[src/rtl/sdes_decrypt_seq.sv]
// sdes_decrypt_seq: multi-cycle S-DES decryption engine.
// Accepts ciphertext + 10-bit key on a valid/ready handshake, derives K1/K2,
// runs the two Feistel rounds in reverse key order (K2 then K1) and presents
// the plaintext on a second valid/ready handshake. Fixed 4-cycle latency.
module sdes_decrypt_seq (
  input  logic       clk,
  input  logic       reset,
  input  logic [9:0] key10,
  input  logic [7:0] ct_in,
  input  logic       in_valid,
  output logic       in_ready,
  output logic [7:0] pt_out,
  output logic       out_valid,
  input  logic       out_ready
);

  typedef enum logic [2:0] {
    IDLE = 3'd0,
    KEY  = 3'd1,
    RND1 = 3'd2,
    RND2 = 3'd3,
    FIN  = 3'd4,
    DONE = 3'd5
  } state_t;

  state_t     state_reg;
  state_t     state_next;

  logic [9:0] key_reg;
  logic [7:0] ct_reg;
  logic [7:0] k1_reg;
  logic [7:0] k2_reg;
  logic [7:0] data_reg;
  logic [7:0] pt_reg;
  logic       out_valid_reg;

  // Positions are 1-based with 1 = MSB, so position p of an n-bit word is bit n-p.

  function automatic logic [9:0] p10(input logic [9:0] k);
    p10 = {k[7], k[5], k[8], k[3], k[6], k[0], k[9], k[1], k[2], k[4]};
  endfunction

  // P8 only draws on positions 3..10, so it takes the low 8 bits of the 10-bit word.
  function automatic logic [7:0] p8(input logic [7:0] k);
    p8 = {k[4], k[7], k[3], k[6], k[2], k[5], k[0], k[1]};
  endfunction

  function automatic logic [7:0] ip(input logic [7:0] x);
    ip = {x[6], x[2], x[5], x[7], x[4], x[0], x[3], x[1]};
  endfunction

  function automatic logic [7:0] ip_inv(input logic [7:0] x);
    ip_inv = {x[4], x[7], x[5], x[3], x[1], x[6], x[0], x[2]};
  endfunction

  function automatic logic [7:0] ep(input logic [3:0] r);
    ep = {r[0], r[3], r[2], r[1], r[2], r[1], r[0], r[3]};
  endfunction

  function automatic logic [3:0] p4(input logic [3:0] s);
    p4 = {s[2], s[0], s[1], s[3]};
  endfunction

  // S-box index = {row, col} with row = bits 1,4 and col = bits 2,3.
  function automatic logic [1:0] s0(input logic [3:0] x);
    logic [1:0] v;
    v = 2'd0;
    case ({x[3], x[0], x[2], x[1]})
      4'd0:  v = 2'd1;
      4'd1:  v = 2'd0;
      4'd2:  v = 2'd3;
      4'd3:  v = 2'd2;
      4'd4:  v = 2'd3;
      4'd5:  v = 2'd2;
      4'd6:  v = 2'd1;
      4'd7:  v = 2'd0;
      4'd8:  v = 2'd0;
      4'd9:  v = 2'd2;
      4'd10: v = 2'd1;
      4'd11: v = 2'd3;
      4'd12: v = 2'd3;
      4'd13: v = 2'd1;
      4'd14: v = 2'd3;
      default: v = 2'd2;
    endcase
    return v;
  endfunction

  function automatic logic [1:0] s1(input logic [3:0] x);
    logic [1:0] v;
    v = 2'd0;
    case ({x[3], x[0], x[2], x[1]})
      4'd0:  v = 2'd0;
      4'd1:  v = 2'd1;
      4'd2:  v = 2'd2;
      4'd3:  v = 2'd3;
      4'd4:  v = 2'd2;
      4'd5:  v = 2'd0;
      4'd6:  v = 2'd1;
      4'd7:  v = 2'd3;
      4'd8:  v = 2'd3;
      4'd9:  v = 2'd0;
      4'd10: v = 2'd1;
      4'd11: v = 2'd0;
      4'd12: v = 2'd2;
      4'd13: v = 2'd1;
      4'd14: v = 2'd0;
      default: v = 2'd3;
    endcase
    return v;
  endfunction

  // One Feistel round: left half mixed with F(right, subkey), right passes through.
  function automatic logic [7:0] fk(input logic [7:0] d, input logic [7:0] k);
    logic [7:0] e;
    logic [3:0] s;
    e = ep(d[3:0]) ^ k;
    s = {s0(e[7:4]), s1(e[3:0])};
    return {d[7:4] ^ p4(s), d[3:0]};
  endfunction

  function automatic logic [7:0] sw(input logic [7:0] d);
    sw = {d[3:0], d[7:4]};
  endfunction

  // Key schedule from the latched key: LS1 per half for K1, two more rotations for K2.
  logic [9:0] p10_key;
  logic [9:0] ls1_key;
  logic [9:0] ls3_key;
  logic [7:0] k1_calc;
  logic [7:0] k2_calc;

  assign p10_key = p10(key_reg);
  assign ls1_key = {p10_key[8:5], p10_key[9], p10_key[3:0], p10_key[4]};
  assign ls3_key = {ls1_key[7:5], ls1_key[9:8], ls1_key[2:0], ls1_key[4:3]};
  assign k1_calc = p8(ls1_key[7:0]);
  assign k2_calc = p8(ls3_key[7:0]);

  // State register.
  always_ff @(posedge clk) begin
    if (reset) begin
      state_reg <= IDLE;
    end else begin
      state_reg <= state_next;
    end
  end

  // Next-state decode: one step per cycle, waits only in IDLE and DONE.
  always_comb begin
    state_next = state_reg;
    case (state_reg)
      IDLE:    if (in_valid) state_next = KEY;
      KEY:     state_next = RND1;
      RND1:    state_next = RND2;
      RND2:    state_next = FIN;
      FIN:     state_next = DONE;
      DONE:    if (out_ready) state_next = IDLE;
      default: state_next = IDLE;
    endcase
  end

  // Datapath: latch inputs, build subkeys, run rounds, publish and hold the result.
  always_ff @(posedge clk) begin
    if (reset) begin
      key_reg       <= 10'd0;
      ct_reg        <= 8'd0;
      k1_reg        <= 8'd0;
      k2_reg        <= 8'd0;
      data_reg      <= 8'd0;
      pt_reg        <= 8'd0;
      out_valid_reg <= 1'b0;
    end else begin
      case (state_reg)
        IDLE: begin
          if (in_valid) begin
            key_reg <= key10;
            ct_reg  <= ct_in;
          end
        end
        KEY: begin
          k1_reg   <= k1_calc;
          k2_reg   <= k2_calc;
          data_reg <= ip(ct_reg);
        end
        RND1: data_reg <= fk(data_reg, k2_reg);
        RND2: data_reg <= fk(sw(data_reg), k1_reg);
        FIN: begin
          pt_reg        <= ip_inv(data_reg);
          out_valid_reg <= 1'b1;
        end
        DONE: begin
          if (out_ready) out_valid_reg <= 1'b0;
        end
        default: ;
      endcase
    end
  end

  assign in_ready  = (state_reg == IDLE) && !reset;
  assign pt_out    = pt_reg;
  assign out_valid = out_valid_reg;

endmodule

[config.mk]
export PLATFORM = ihp-sg13g2
export DESIGN_NAME = sdes_decrypt_seq
export DESIGN_NICKNAME = d
export VERILOG_FILES = /design/src/rtl/sdes_decrypt_seq.sv
export SDC_FILE = /design/constraint.sdc
export NUM_CORES = 1
export LEC_CHECK = 0
export BUFFER_PORTS_ARGS = -buffer_cell sg13g2_buf_2
export CAP_MARGIN = 20
export CELL_PAD_IN_SITES_DETAIL_PLACEMENT = 1
export CELL_PAD_IN_SITES_GLOBAL_PLACEMENT = 2
export CORE_AREA = 30 30 141 172
export CTS_CLUSTER_DIAMETER = 120
export DETAILED_ROUTE_END_ITERATION = 6
export DIE_AREA = 0 0 171 202
export PLACE_DENSITY_LB_ADDON = 0.1
export SETUP_SLACK_MARGIN = 0.15
export SYNTH_ARGS = -nofsm -noshare
export SYNTH_HDL_FRONTEND = slang
export SYNTH_SLANG_ARGS = --single-unit
export TNS_END_PERCENT = 50
[constraint.sdc]
create_clock -name clk -period 1.3 [get_ports clk]
set_clock_uncertainty 0.15 [all_clocks]
set_input_delay 0.195 -clock clk [delete_from_list [all_inputs] [get_ports clk]]
set_output_delay 0.195 -clock clk [all_outputs]
set_load 0.05 [all_outputs]
==> results of run 1 <==
[power groups by stage]
stage	Clock (mW)	Sequential [mW]	Combinational [mW]
global placement	0	2.20	0.690
detailed placement	0	2.20	0.696
CTS	0.922	2.19	0.751
finish	0.890	2.20	0.937
floorplan	0	2.16	0.496
global route	0.976	2.20	1.02
[cells by family (layout without fill, tap and decap cells)]
family          count (synthesis)  in the layout
mux                             7              7
other cells                     1             48
compound gates                 77             77
buf+inv                        31            142
xor+xnor                       30             30
simple gates                  155            155
flops                          48             48
[Yosys cell counts, drive strengths merged]
library cell / n
tiehi: 1
and4: 1
dfrbpq: 48
nand2: 74
nor3: 9
inv: 8
nor2b: 1
a21oi: 51
a21o: 5
xor2: 14
nor2: 24
a221oi: 7
and2: 2
xnor2: 16
nand2b: 6
nand4: 10
buf: 23
nor4: 4
o21ai: 12
or2: 1
mux2: 7
or3: 1
a22oi: 2
nand3: 17
nand3b: 2
and3: 3
[cell type report]
class                      instances  area [um2]  area share [%]
multi-input combinational        269        2830            39.1
sequential                        48        2380            33.0
timing repair buffer             125        1400            19.4
tie                               48         348            4.82
clock buffer                       9         212            2.94
inverter                           8        52.6           0.728
[critical path, stage by stage (launching register included)]
cell and delay (ns):
sg13g2_dfrbpq_2 0.23, sg13g2_xor2_1 0.18, sg13g2_mux2_1 0.20, sg13g2_a221oi_1 0.16, sg13g2_a221oi_1 0.12, sg13g2_a21o_1 0.12
[placed cells by master (no fill, tap or decap), drive strengths merged, types with 4 or more instances in the layout]
cell    count
nand2b      6
xnor2      16
nand2      74
tiehi      48
xor2       14
o21ai      12
a21o        5
a221oi      7
nand3      17
nor3        9
mux2        7
inv         8
buf       134
dfrbpq     48
nor2       24
nor4        4
a21oi      51
nand4      10
[metrics by stage]
stage	worst slack, ns	utilization (%)	power [mW]	hold WS (ns)
after global routing	-0.0361	46.8	4.21	0.0215
after CTS	0.0486	42.8	3.87	0.0248
after floorplan	0.0442	-	2.66	0.123
after global placement	-0.0354	40.0	2.89	0.129
after detailed placement	-0.0537	40.0	2.90	0.131
final	0.0366	46.8	4.02	0.0321
[per-layer routing]
metal / vias to the layer above / GRT usage [%]
Metal1: 1509 / -
Metal2: 1245 / 13.2
Metal3: 46 / 7.13
Metal4: 0 / 0
Metal5: - / 0
[final timing paths]
check | to | slack [ns] | cells past startpoint
worst max register to register | data_reg[5] | 0.04 | 5
worst min-delay path | state_reg[0] | 0.03 | 2
worst min register to register | k1_reg[5] | 0.14 | 2
worst max-delay path | data_reg[5] | 0.04 | 5
[repair_timing]
item                                    4_1_cts  5_1_grt
hold endpoints to repair                      0        0
setup buffers                                17       22
endpoints found under the setup margin       42       46
hold buffers                                  0        0
resized for setup                            29       75
pin swaps                                    32       51
==> impl_metrics.prom, run 1 <==
# TYPE chip_impl_metric gauge
chip_impl_metric{name="total_switching_power",unit="mW"} 0.923
chip_impl_metric{name="layout-drive-gt1-share",unit="%"} 29.6
chip_impl_metric{name="number_of_h_tree_branching_levels",unit=""} 3
chip_impl_metric{name="postSynthRegisterBits",unit=""} 48
chip_impl_metric{name="compound_gate_portion_of_the_synthesized_area",unit="%"} 14.4
chip_impl_info{name="hold_class",value="in -> reg"} 1
chip_impl_metric{name="die_w",unit="um"} 171
chip_impl_info{name="clockRootBuffer",value="sg13g2_buf_8"} 1
chip_impl_metric{name="critical_path_arrival",unit="ns"} 1.18
chip_impl_info{name="crit_path_start",value="data_reg[7]"} 1
chip_impl_metric{name="cp_max_fo",unit=""} 5
chip_impl_metric{name="timing.fmax",unit="GHz"} 0.792
chip_impl_metric{name="number_of_clock_sinks_seen_by_cts",unit=""} 48
chip_impl_info{name="tritoncts",value="done"} 1
chip_impl_metric{name="die_area",unit="um2"} 34500
chip_impl_metric{name="drv_slew",unit=""} 0
chip_impl_metric{name="fin_nets",unit=""} 531
chip_impl_metric{name="worstSkewPairLatency",unit="ns"} 0.18
chip_impl_metric{name="finalSetupViolations",unit=""} 0
chip_impl_metric{name="avgViaCountPerCell",unit=""} 5.52
chip_impl_metric{name="synth-seq-area-share",unit="%"} 44.5
chip_impl_metric{name="io_buffers",unit=""} 31
chip_impl_metric{name="grt_overflow_total",unit=""} 0
chip_impl_metric{name="floorplan.initialDensity",unit="%"} 34.2
chip_impl_info{name="reg2reg_from",value="data_reg[7]"} 1
chip_impl_metric{name="p_leak",unit="nW"} 506
chip_impl_info{name="grt_setup_unrepaired",value="true"} 1
chip_impl_metric{name="synthXorXnorAreaFrac",unit="%"} 8.24
chip_impl_metric{name="finalSetupTns",unit="ns"} 0
chip_impl_metric{name="ys_types",unit=""} 31
chip_impl_metric{name="final_cells",unit=""} 507
chip_impl_metric{name="synth.yosys.warnings",unit=""} 1
chip_impl_metric{name="synth_area",unit="um2"} 5280
chip_impl_metric{name="clock_power_share",unit="%"} 22.1
chip_impl_metric{name="diodes",unit=""} 0
chip_impl_metric{name="final-hold-violation-count",unit=""} 0
chip_impl_metric{name="drv_fanout",unit=""} 0
chip_impl_metric{name="relative_contribution_of_sequential_cells_to_total_power",unit="%"} 54.6
chip_impl_metric{name="flip_flop_count_of_the_largest_register_after_layout",unit=""} 10
chip_impl_metric{name="transition_time_at_the_pin_with_the_least_slew_margin",unit="ns"} 0.313
chip_impl_metric{name="total_via_count_in_the_routed_design",unit=""} 2800
chip_impl_metric{name="grt_first_pass_wirelength",unit="um"} 19200
chip_impl_metric{name="max_cap_violations",unit=""} 0
chip_impl_info{name="run_status",value="complete, no violations"} 1
chip_impl_metric{name="synth_cells",unit=""} 349
chip_impl_metric{name="finalWorstPathRequiredPeriod",unit="ns"} 1.26
chip_impl_metric{name="wl_metal3",unit="um"} 4920
chip_impl_info{name="worstHoldStart",value="out_ready"} 1
chip_impl_metric{name="finish.instance_area",unit="um2"} 7230
chip_impl_metric{name="grt_pass1_vias",unit=""} 2894
chip_impl_metric{name="worst_setup_hold_path_clk_slew",unit="ns"} 0.03
chip_impl_metric{name="internal_power",unit="mW"} 3.10
chip_impl_metric{name="netlist.area_leader.share",unit="%"} 44.5
chip_impl_metric{name="final.fill_count",unit=""} 1113
chip_impl_metric{name="core_area",unit="um2"} 15400
chip_impl_metric{name="routedLengthmetal2",unit="um"} 7530
chip_impl_metric{name="combinational_share_of_power",unit="%"} 23.3
chip_impl_metric{name="yosys.area_share.simple",unit="%"} 24.5
chip_impl_info{name="combinational_family_with_the_most_area_after_synthesis",value="simple AND/OR/NAND/NOR gates"} 1
chip_impl_metric{name="drc",unit=""} 0
chip_impl_metric{name="place.detailed.instances",unit=""} 459
chip_impl_metric{name="routed_wl",unit="um"} 12800
chip_impl_metric{name="ir_drop",unit="V"} 0.00741
chip_impl_info{name="yosys-top-cells-area",value="sg13g2_dfrbpq_1 (45%), sg13g2_nand2_1 (10%), sg13g2_a21oi_1 (8.8%)"} 1
chip_impl_metric{name="tapCellCount",unit=""} 0
chip_impl_metric{name="routability_driven_placement_congestion_ratio",unit=""} 0.486
chip_impl_metric{name="area_growth_syn_to_layout",unit="%"} 36.8
chip_impl_metric{name="placed_area",unit="um2"} 6170
chip_impl_metric{name="final_min_period_over_clock_period",unit="%"} 97.2
chip_impl_info{name="synth.largest_area_cell",value="sg13g2_dfrbpq_1"} 1
chip_impl_metric{name="ant_nets",unit=""} 0
chip_impl_metric{name="track_usage",unit="%"} 4.94
chip_impl_info{name="cp-end-kind",value="register"} 1
chip_impl_metric{name="routedWlPerCell",unit="um"} 25.2
chip_impl_metric{name="boundaryPins",unit=""} 32
chip_impl_metric{name="critPathRequiredTime",unit="ns"} 1.21
chip_impl_metric{name="synth_area_per_cell",unit="um2"} 15.1
chip_impl_metric{name="power.share.switching",unit="%"} 22.9
chip_impl_metric{name="cellPowerDensity",unit="nW/um2"} 556
chip_impl_info{name="startpoint_type",value="register"} 1
chip_impl_metric{name="yosys-mux-area-fraction",unit="%"} 2.40
chip_impl_metric{name="die_h",unit="um"} 202
chip_impl_info{name="highest-signal-layer",value="Metal4"} 1
chip_impl_metric{name="clockBufferDepth",unit=""} 2
chip_impl_metric{name="detailedRoute.firstIterationViolations",unit=""} 80
chip_impl_info{name="critical_path_class",value="reg -> reg"} 1
chip_impl_metric{name="grt_start_max_net_pins",unit=""} 9
chip_impl_metric{name="row_count",unit=""} 37
chip_impl_metric{name="dp_hpwl",unit="um"} 9880
chip_impl_metric{name="cts_made_buffers",unit=""} 9
chip_impl_metric{name="drtPass1Iterations",unit=""} 4
chip_impl_metric{name="antenna_violations_before_repair",unit=""} 0
chip_impl_metric{name="metal4_wirelength",unit="um"} 322
chip_impl_metric{name="slew_headroom",unit="%"} 87.5
No activity file was read; power rests on OpenSTA's default activity.
==> inputs of run 2 (changes only) <==
SETUP_SLACK_MARGIN = 0.3   (was 0.15)
==> run 2 against run 1 <==
Register-to-register slack about the same. Routed wire length up 3.6%. Cell count increased by 6.7%. Largest power group unchanged. Power up 4.8%. Die area stayed put. Worst hold slack improved by 0.0074 ns. Non-clock buffer count up 27. Clock power grew 10%. Fmax about the same. Combinational power rose by 11%. Via count increased by 3.9%.
==> impl_metrics.prom, run 2 (synthesis gave the netlist of run 1 again) <==
# TYPE chip_impl_metric gauge
chip_impl_info{name="run_status",value="complete, no violations"} 1
chip_impl_metric{name="critical_path_arrival",unit="ns"} 1.17
chip_impl_metric{name="core_area",unit="um2"} 15400
chip_impl_metric{name="drv_fanout",unit=""} 0
chip_impl_info{name="critPathSlowestCell",value="sg13g2_dfrbpq_2"} 1
chip_impl_metric{name="transition_time_at_the_pin_with_the_least_slew_margin",unit="ns"} 0.258
chip_impl_info{name="hold_class",value="in -> reg"} 1
chip_impl_metric{name="drc",unit=""} 0
chip_impl_metric{name="area_growth_syn_to_layout",unit="%"} 46.8
chip_impl_info{name="tritoncts",value="done"} 1
chip_impl_metric{name="slew_headroom",unit="%"} 89.7
chip_impl_metric{name="tapCellCount",unit=""} 0
chip_impl_metric{name="die_area",unit="um2"} 34500
chip_impl_metric{name="final.fill_count",unit=""} 1071
chip_impl_metric{name="drv_slew",unit=""} 0
chip_impl_metric{name="row_count",unit=""} 37
chip_impl_metric{name="dp_hpwl",unit="um"} 9860
chip_impl_metric{name="finalWorstPathRequiredPeriod",unit="ns"} 1.26
chip_impl_info{name="grt_setup_unrepaired",value="true"} 1
chip_impl_metric{name="ctsHoldBuffers",unit=""} 0
chip_impl_metric{name="boundaryPins",unit=""} 32
chip_impl_metric{name="final-seq-area",unit="um2"} 2380
chip_impl_metric{name="final.setup.worst_slack",unit="ns"} 0.0355
chip_impl_metric{name="io_buffers",unit=""} 31
chip_impl_metric{name="cp_max_fo",unit=""} 6
chip_impl_metric{name="timing.fmax",unit="GHz"} 0.791
chip_impl_metric{name="flip_flop_count_of_the_largest_register_after_layout",unit=""} 10
chip_impl_metric{name="fin_nets",unit=""} 558
chip_impl_info{name="startpoint_type",value="register"} 1
chip_impl_metric{name="die_w",unit="um"} 171
chip_impl_metric{name="final_min_period_over_clock_period",unit="%"} 97.3
chip_impl_metric{name="post-layout-total-power",unit="mW"} 4.22
chip_impl_metric{name="antenna_violations_before_repair",unit=""} 0
chip_impl_metric{name="number_of_clock_sinks_seen_by_cts",unit=""} 48
chip_impl_info{name="critical-path-top-cell-by-count",value="sg13g2_a21o_1"} 1
chip_impl_metric{name="clockBufferDepth",unit=""} 2
chip_impl_metric{name="holdWs",unit="ns"} 0.0395
chip_impl_metric{name="diodes",unit=""} 0
chip_impl_metric{name="max_cap_violations",unit=""} 0
chip_impl_metric{name="detailedRoute.firstIterationViolations",unit=""} 137
chip_impl_metric{name="grt_pass1_vias",unit=""} 3018
chip_impl_info{name="layout.cells.most_common",value="sg13g2_buf_1"} 1
chip_impl_metric{name="grt_overflow_total",unit=""} 0
chip_impl_metric{name="cts_made_buffers",unit=""} 9
chip_impl_metric{name="finish.utilization",unit="%"} 50.2
chip_impl_metric{name="routed_wl",unit="um"} 13200
chip_impl_metric{name="critPathRequiredTime",unit="ns"} 1.21
chip_impl_metric{name="track_usage",unit="%"} 5.05
chip_impl_info{name="timing.critical_path.cells",value="xor2_1, buf_4, nor4_1, a21o_1, a221oi_1, a21o_1"} 1
chip_impl_metric{name="die_h",unit="um"} 202
chip_impl_metric{name="worstSkewPairLatency",unit="ns"} 0.18
chip_impl_metric{name="multi_input_comb_area",unit="um2"} 3010
chip_impl_metric{name="ant_nets",unit=""} 0
chip_impl_metric{name="routedWlPerCell",unit="um"} 24.5
chip_impl_metric{name="grt_first_pass_wirelength",unit="um"} 19700
chip_impl_metric{name="p_leak",unit="nW"} 481
chip_impl_metric{name="ir_drop",unit="V"} 0.00794
chip_impl_metric{name="cellPowerDensity",unit="nW/um2"} 544
chip_impl_info{name="clockRootBuffer",value="sg13g2_buf_8"} 1
chip_impl_metric{name="routability_driven_placement_congestion_ratio",unit=""} 0.488
chip_impl_metric{name="finalSetupViolations",unit=""} 0
chip_impl_metric{name="drtPass1Iterations",unit=""} 4
chip_impl_metric{name="grt_start_max_net_pins",unit=""} 9
chip_impl_metric{name="number_of_h_tree_branching_levels",unit=""} 3
chip_impl_metric{name="floorplan.initialDensity",unit="%"} 34.2
chip_impl_metric{name="worst_setup_hold_path_clk_slew",unit="ns"} 0.03
chip_impl_info{name="layout.cells.most_common_list",value="sg13g2_buf_1 (77), sg13g2_buf_2 (53), sg13g2_tiehi (48), sg13g2_nand2_2 (39)"} 1
chip_impl_metric{name="finalSetupTns",unit="ns"} 0
chip_impl_metric{name="avgViaCountPerCell",unit=""} 5.38
chip_impl_metric{name="preCtsSetupSlack",unit="ns"} -0.0275
chip_impl_info{name="critical_path_class",value="reg -> reg"} 1
chip_impl_metric{name="final-hold-violation-count",unit=""} 0
chip_impl_info{name="cp-end-kind",value="register"} 1
chip_impl_metric{name="total_via_count_in_the_routed_design",unit=""} 2909
chip_impl_metric{name="slowest_delay",unit="ns"} 0.24
chip_impl_metric{name="layout-drive-gt1-share",unit="%"} 37.3
run 2: critical path, delay by kind of cell (launching register included):
kind	cells	cell delay (ns)
buffers and inverters	1	0.10
AOI/OAI and AO/OA	3	0.35
xor gates and xnor gates	1	0.12
DFF	1	0.24
and+or+nand+nor	1	0.19
run 2: final timing paths:
kind | end | cells after the start | from | slack (ns)
setup / recovery | data_reg[5] | 6 | data_reg[4] | 0.04
setup reg to reg | data_reg[5] | 6 | data_reg[4] | 0.04
hold reg to reg | pt_out[2] | 2 | pt_out[2] | 0.15
hold / removal | key_reg[3] | 3 | key10[3] | 0.04
run 2: repair_timing:
action / in CTS / in global routing
gates resized for setup: 68 / 93
setup buffers: 42 / 15
setup endpoints to repair: 48 / 48
pin swaps: 48 / 70
run 2: layout make-up:
| class | count | area share, % |
|---|---|---|
| inverters | 8 | 0.982 |
| multi-input cells | 269 | 38.9 |
| tie cells | 48 | 4.49 |
| repair buffers | 152 | 21.6 |
| clock buffers | 16 | 3.39 |
| flip-flops and latches | 48 | 30.7 |
run 2: stage by stage:
step           cell area, um2  instances
6_report                 7760        541
5_1_grt                  7760        541
4_1_cts                  7120        526
3_5_place_dp             6200        468
3_3_place_gp             6200        468
2_1_floorplan            5740        396
run 2: report_power, final:
part / internal [mW] / switching [mW] / total, mW
combinational: 0.530 / 0.513 / 1.04
sequential: 2.13 / 0.0645 / 2.19
clock: 0.570 / 0.409 / 0.979
total: 3.23 / 0.986 / 4.22
run 2: per-layer routing:
metal	routed length [um]	global-route usage [%]	share of wire, %	vias up
Metal5	12	0	0.091	-
Metal2	7760	13.5	59	1282
Metal1	-	-	-	1570
Metal3	5090	7.16	38	55
Metal4	375	0.139	2.8	2
